### src/rtl/hazard_ctrl.sv
// Pipeline hazard controller: resolves memory freeze, redirect and load-use
// hazards each cycle and keeps saturating stall/flush counters plus a timeout flag.
module hazard_ctrl #(
   parameter int CNT_W     = 32,
   parameter int TIMEOUT   = 255,
   parameter int TIMEOUT_W = 8
) (
   input  logic             clk,
   input  logic             reset,
   input  logic [4:0]       id_rs1,
   input  logic [4:0]       id_rs2,
   input  logic             id_uses_rs1,
   input  logic             id_uses_rs2,
   input  logic [4:0]       ex_rd,
   input  logic             ex_mem_read,
   input  logic             ex_branch_taken,
   input  logic             ex_jump,
   input  logic             mem_access,
   input  logic             dmem_ready,
   output logic             pc_write,
   output logic             pc_sel_target,
   output logic             if_id_write,
   output logic             if_id_flush,
   output logic             id_ex_flush,
   output logic             id_ex_hold,
   output logic             ex_mem_hold,
   output logic [1:0]       state,
   output logic [CNT_W-1:0] stall_cnt,
   output logic [CNT_W-1:0] flush_cnt,
   output logic             mem_timeout
);

   typedef enum logic [1:0] {
      RUN        = 2'd0,
      LOAD_STALL = 2'd1,
      MEM_WAIT   = 2'd2,
      REDIRECT   = 2'd3
   } state_t;

   state_t               state_q;
   state_t               state_next;
   logic [TIMEOUT_W-1:0] wait_cnt;
   logic                 freeze;
   logic                 redirect;
   logic                 load_use;
   logic                 stall_win;
   logic                 flush_win;

   assign state = state_q;

   // Hazard detection and priority resolution: freeze beats redirect beats load-use.
   always_comb begin
      freeze        = mem_access & ~dmem_ready;
      redirect      = ex_branch_taken | ex_jump;
      load_use      = ex_mem_read & (ex_rd != 5'd0) &
                      ((id_uses_rs1 & (id_rs1 == ex_rd)) |
                       (id_uses_rs2 & (id_rs2 == ex_rd)));
      pc_write      = 1'b0;
      pc_sel_target = 1'b0;
      if_id_write   = 1'b0;
      if_id_flush   = 1'b0;
      id_ex_flush   = 1'b0;
      id_ex_hold    = 1'b0;
      ex_mem_hold   = 1'b0;
      stall_win     = 1'b0;
      flush_win     = 1'b0;
      state_next    = RUN;
      if (reset) begin
         if_id_flush = 1'b1;
         id_ex_flush = 1'b1;
      end else if (freeze) begin
         // Nothing is flushed: the instruction held in EX re-presents afterwards.
         id_ex_hold  = 1'b1;
         ex_mem_hold = 1'b1;
         stall_win   = 1'b1;
         state_next  = MEM_WAIT;
      end else if (redirect) begin
         pc_write      = 1'b1;
         pc_sel_target = 1'b1;
         if_id_flush   = 1'b1;
         id_ex_flush   = 1'b1;
         flush_win     = 1'b1;
         state_next    = REDIRECT;
      end else if (load_use) begin
         id_ex_flush = 1'b1;
         stall_win   = 1'b1;
         state_next  = LOAD_STALL;
      end else begin
         pc_write    = 1'b1;
         if_id_write = 1'b1;
      end
   end

   // State, saturating event counters and the sticky memory timeout monitor.
   always_ff @(posedge clk) begin
      if (reset) begin
         state_q     <= RUN;
         stall_cnt   <= '0;
         flush_cnt   <= '0;
         wait_cnt    <= '0;
         mem_timeout <= 1'b0;
      end else begin
         state_q <= state_next;
         if (stall_win && (stall_cnt != '1)) begin
            stall_cnt <= stall_cnt + CNT_W'(1);
         end
         if (flush_win && (flush_cnt != '1)) begin
            flush_cnt <= flush_cnt + CNT_W'(1);
         end
         if (freeze) begin
            if (wait_cnt == TIMEOUT_W'(TIMEOUT)) begin
               mem_timeout <= 1'b1;
            end else begin
               wait_cnt <= wait_cnt + TIMEOUT_W'(1);
            end
         end else begin
            wait_cnt <= '0;
         end
      end
   end

endmodule

### config.mk
export PLATFORM = asap7
export DESIGN_NAME = hazard_ctrl
export DESIGN_NICKNAME = d
export VERILOG_FILES = /design/src/rtl/hazard_ctrl.sv
export SDC_FILE = /design/constraint.sdc
export NUM_CORES = 1
export LEC_CHECK = 0
export BUFFER_PORTS_ARGS = -buffer_cell BUFx2_ASAP7_75t_R
export CAP_MARGIN = 15
export CORE_MARGIN = 1.2
export CORE_UTILIZATION = 40
export CORNER = BC
export CTS_BUF_LIST = BUFx16f_ASAP7_75t_R
export CTS_CLUSTER_DIAMETER = 10
export DETAILED_ROUTE_END_ITERATION = 12
export PLACE_DENSITY = 0.63
export SETUP_SLACK_MARGIN = 50.0
export SLEW_MARGIN = 20
export SYNTH_ARGS = -nofsm -noshare
export SYNTH_HDL_FRONTEND = slang
export SYNTH_SLANG_ARGS = --single-unit
export TNS_END_PERCENT = 30
### constraint.sdc
# times in ps, capacitances in fF
create_clock -name clk -period 270 [get_ports clk]
set_clock_uncertainty 5 [all_clocks]
set_input_delay 13.5 -clock clk [delete_from_list [all_inputs] [get_ports clk]]
set_output_delay 13.5 -clock clk [all_outputs]
set_load 3 [all_outputs]
* After elaboration in Yosys (flattened, before gate mapping) *
Index checks and enable logic that the tools add are counted.

cells by class
  bitwise operators = 9
  reduce and logical (&&, ||, !) cells = 6
  multiplexer cells = 23
  eq/ne operators = 5
  $add $sub $neg = 3

operator list
  operator                 count
  $add A32 B1 Y32 const B  2
  $ne A32 B32 Y1 const B   2
  $mux W1                  21
  $eq A5 B5 Y1             2
  $add A8 B1 Y8 const B    1
  $eq A8 B8 Y1 const B     1
  $and A1 B1 Y1            5
  $reduce_bool A5 Y1       1
  $mux W2                  2
  $reduce_or A2 Y1         2
  $logic_and A1 B1 Y1      2
  $not A1 Y1               2
  $or A1 B1 Y1             2
  $reduce_and A2 Y1        1

word-level totals
  register bits after elaboration = 75
  input bits = 24
  output and inout port bits = 74
  word-level logic and storage cells = 52

* Longest topological paths before layout *
  depth after elaboration = 9
  depth in mapped cells = 10
  mapped depth without buffers = 7

* Least setup slack after synthesis *
No wires, ideal clock.

  path kind = reg2reg
  from = reg flush_cnt[1]
  to = reg flush_cnt[29]
  required time = 249.8 ps
  setup slack = -28.2 ps
  arrival time = 278.0 ps
  buffers on the path = 1
  stages on the path, launching flop included = 9
  period minus slack after synthesis = 298.2 ps
  cell sequence = DFFHQNx1 -> OR3x1 -> OR4x1 -> OR5x2 -> OR4x1 -> BUFx3 -> OR5x2 -> OAI21x1 -> AND3x2

between the ends
  cells in the longest elaborated chain, start to end = 2
  elaborated cells on any way between the ends = 3
  those cells by class = add/sub (1); eq/ne (1); reduce/logical (1)

RTL lines
  what                                                     line  RTL
  start: declaration                                       29    output logic [CNT_W-1:0] flush_cnt,
  start signal: assignment                                 108   flush_cnt <= flush_cnt + CNT_W'(1);
  branches (longest 2 deep; another with $add A32 B1 Y32)  n/a

Parallel ways; which one is timed is not known.
A chain may end at the register's enable or synchronous reset.

* Worst setup path after layout *
  from = reg flush_cnt[1]
  to = reg flush_cnt[28]

Same word-level chain as after synthesis.

==> summary.md <==
| Metric | Value |
|---|---|
| Status | `finished clean` |
| HP Class | `input pin to register` |
| Vias in the first global route | `4417` |
| WL/cell | `1.775 um` |
| Peak supply drop | `4710 uV` |
| Place WS | `10.22 ps` |
| Worst slew margin | `0.6819` |
| DP Wirelength | `940.2 um` |
| P_leak | `0.05144 uW` |
| Cell taking the most area after synthesis | `DFFHQNx1` |
| Tot GR Track Use | `0.07375` |
| Antenna Nets Post-Route | `0` |
| M3 WL | `569 um` |
| Final WL | `1.225 mm` |
| TritonCTS clock tree | `done` |
| Inserted Clock Buffers | `9` |
| CTS sink cnt | `75` |
| Gate power share | `0.066` |
| Switch Pwr | `214.5 uW` |
| Pwr Total | `979.4 uW` |
| #FFs+latches synth | `75` |
| Die extent in x | `14.32 um` |
| Largest net degree at the start of global routing | `54` |
| Slew @ Worst Pin | `101.8 ps` |
| Most frequent cell on the critical path | `OR4x1` |
| DR vias | `4505` |
| RSZ-0062 raised after global routing | `yes` |
| Clock Path Buffers | `2` |
| Slowest stage delay, CP | `41 ps` |
| Reg clk slew, reported paths | `9 ps` |
| Master of the slowest instance on the critical path | `OR5x2` |
| CP Cell Sequence | `OR3x1 -> OR4x1 -> OR5x2 -> OR4x1 -> BUFx3 -> OR4x1 -> XNOR2x2 -> AND2x2` |
| DR pass1 iterations | `4` |
| Crit start category | `register` |
| Fin. max-slew vios | `0` |
| Sequential Power Share | `0.435` |
| # port buffers | `97` |
| Synth top area share | `0.3848` |
| P per Cell Area | `13350 mW/mm^2` |
| NumNets Final | `624` |
| Cell family with most CP delay | `simple AND/OR/NAND/NOR gates` |
| Synthesis-to-finish area growth | `29.12%` |
| Cell Area, Synth | `56.83 sq um` |
| Final Hold Viols | `0` |
| Avg Cell Area, Syn | `0.1238 sq um` |
| Netlist cell types | `28` |
| Share of layout cells above drive strength 1 | `0.4205` |
| DIE HEIGHT | `14.32 um` |
| Finished Cell Area | `73.38 sq um` |
| Max-cap violations | `0` |
| Final worst path period share | `0.9490` |
| Die area | `205.0 sq um` |
| CP required | `292 ps` |
| Top cells by area, synth | `DFFHQNx1 (38%), XNOR2x2 (6.5%), INVx1 (5.8%), AND3x1 (5.2%), OR4x1 (5.2%)` |
| Synth Instances | `459` |
| Final setup vio count | `0` |
| Gpl congestion | `0.5548` |
| M4 routed WL | `110 um` |
| GRT Residual Overflow | `0` |
| Initial Util | `0.4139` |
| Critical path type | `register to register` |
| Crit path DAT | `278 ps` |
| Core ar. | `137.3 sq um` |
| Post-synth ARST share | `0` |
| Site row count | `43` |
| Sw Ratio | `0.2190` |
| Vias per cell | `6.529` |
| Setup WS post-layout | `13.76 ps` |
| Post-synthesis sequential area ratio | `0.3848` |
| Worst-path maximum fanout | `4` |
| Max Fclk | `3.903 GHz` |
| Final Critical Period | `256.2 ps` |
| Wire length on M2 | `492 um` |
| Initial DRC Count | `73` |
| Number of I/O pins | `98` |
| Net Count, Synth | `483` |
| H-Tree Depth | `3` |
| Ys flop type | `DFFHQNx1` |
| Ant diodes | `0` |
| CP endpoint kind | `register` |
| Root Driver | `BUFx16f` |
| Internal power | `764.9 uW` |
| # DRC | `0` |
| Crit path buf inv count | `1` |
| Clock power share | `0.499` |
| Final total negative setup slack | `0 ps` |
| First-pass GRT wire length | `2.022 mm` |
| Ys Warns | `1` |
| Clock latency on the worst-skew pair | `38 ps` |
| Post-DP Area | `68.83 sq um` |
## through the flow
step | util | hold WS, ps | std cells
4_1_cts | 0.5328 | 3.943 | 688
3_3_place_gp | 0.5013 | 32.78 | 663
5_1_grt | 0.5345 | 5.372 | 690
2_1_floorplan | - | 26.06 | 459
3_5_place_dp | 0.5013 | 32.47 | 663
6_report | 0.5345 | 5.181 | 690
## kinds of logic after synthesis
kind of cell	synth area share
and+or+nand+nor	0.3066
buffers and inverters	0.08261
AOI/OAI and AO/OA	0.1496
DFF	0.3848
xor gates and xnor gates	0.07645
## routing by layer
metal / GRT usage / share of wire / up-vias
M1: - / - / 1822
M7: 0 / 0 / -
M2: 0.1612 / 0.40 / 2397
M4: 0.02932 / 0.090 / 64
M3: 0.1405 / 0.46 / 222
M5: 0.02980 / 0.043 / 0
M6: 0 / 0 / 0
## placed cells by master (no fill, tap or decap), types with 3 or more instances in the layout
cell / instances
AND2x2: 21
AND3x1: 34
AND4x1: 5
AO21x1: 23
AOI211x1: 4
AOI21x1: 8
BUFx16f: 9
BUFx2: 98
BUFx3: 46
BUFx6f: 5
DFFHQNx1: 75
INVx1: 77
INVx2: 3
NAND2x1: 16
NOR2x1: 20
NOR3x1: 3
OA211x2: 9
OA21x2: 13
OAI21x1: 16
OR2x2: 15
OR3x1: 30
OR4x1: 29
OR5x1: 5
XNOR2x2: 23
XOR2x2: 3
## Yosys cell counts, types with 4 or more instances
library cell	n
AND3x1	34
OR2x2	15
AND2x2	21
OR5x1	5
OA21x2	13
AND4x1	5
DFFHQNx1	75
NOR2x1	21
AOI211x1	4
NAND2x1	16
OR4x1	29
NOR3x1	5
BUFx2	17
OAI21x1	16
AO21x1	24
XNOR2x2	23
OA211x2	9
AOI21x1	8
INVx1	75
OR3x1	30
## cell type report
cell class / count / area, sq um
fillers: 764 / 63.92
inverters: 75 / 3.281
clock buffers: 9 / 2.887
multi-input cells: 290 / 30.60
flip-flops and latches: 75 / 21.87
well taps: 86 / 2.508
clock inverters: 6 / 0.3353
repair buffers: 149 / 11.90
## power groups by stage
stage	combinational (uW)	sequential (uW)	clock, uW
after floorplan	43.0	437	0
after global placement	61.7	436	0
after detailed placement	62.3	436	0
after CTS	64.6	426	492
after global routing	67.7	425	506
final	64.7	426	489
## worst min-delay path, cell delays in order
cell and delay, ps:
BUFx2 13, AND2x2 15, OA21x2 16
## what timing repair did
action / CTS / global route
setup buffers: 9 / 2
hold buffers: 1 / 0
gates resized for setup: 4 / 1
endpoints found under the setup margin: 64 / 65
hold endpoints to repair: 5 / 0
pin swaps: 12 / 4
## path summary, 6_finish.rpt
check,from,to,slack [ps],depth (start not counted)
min reg2reg,flush_cnt[31]$_SDFFE_PP0P_,flush_cnt[31]$_SDFFE_PP0P_,35,1
max reg2reg,flush_cnt[1]$_SDFFE_PP0P_,flush_cnt[28]$_SDFFE_PP0P_,14,8
min,mem_access,state[1]$_SDFF_PP0_,5,3
max,flush_cnt[1]$_SDFFE_PP0P_,flush_cnt[28]$_SDFFE_PP0P_,14,8
## registers in the layout (all words and copies together) (netlist names)
name,flops
flush_cnt,32
stall_cnt,32
wait_cnt,8
state,2
mem_timeout,1
Note: power is estimated with default switching activity, not from simulation.
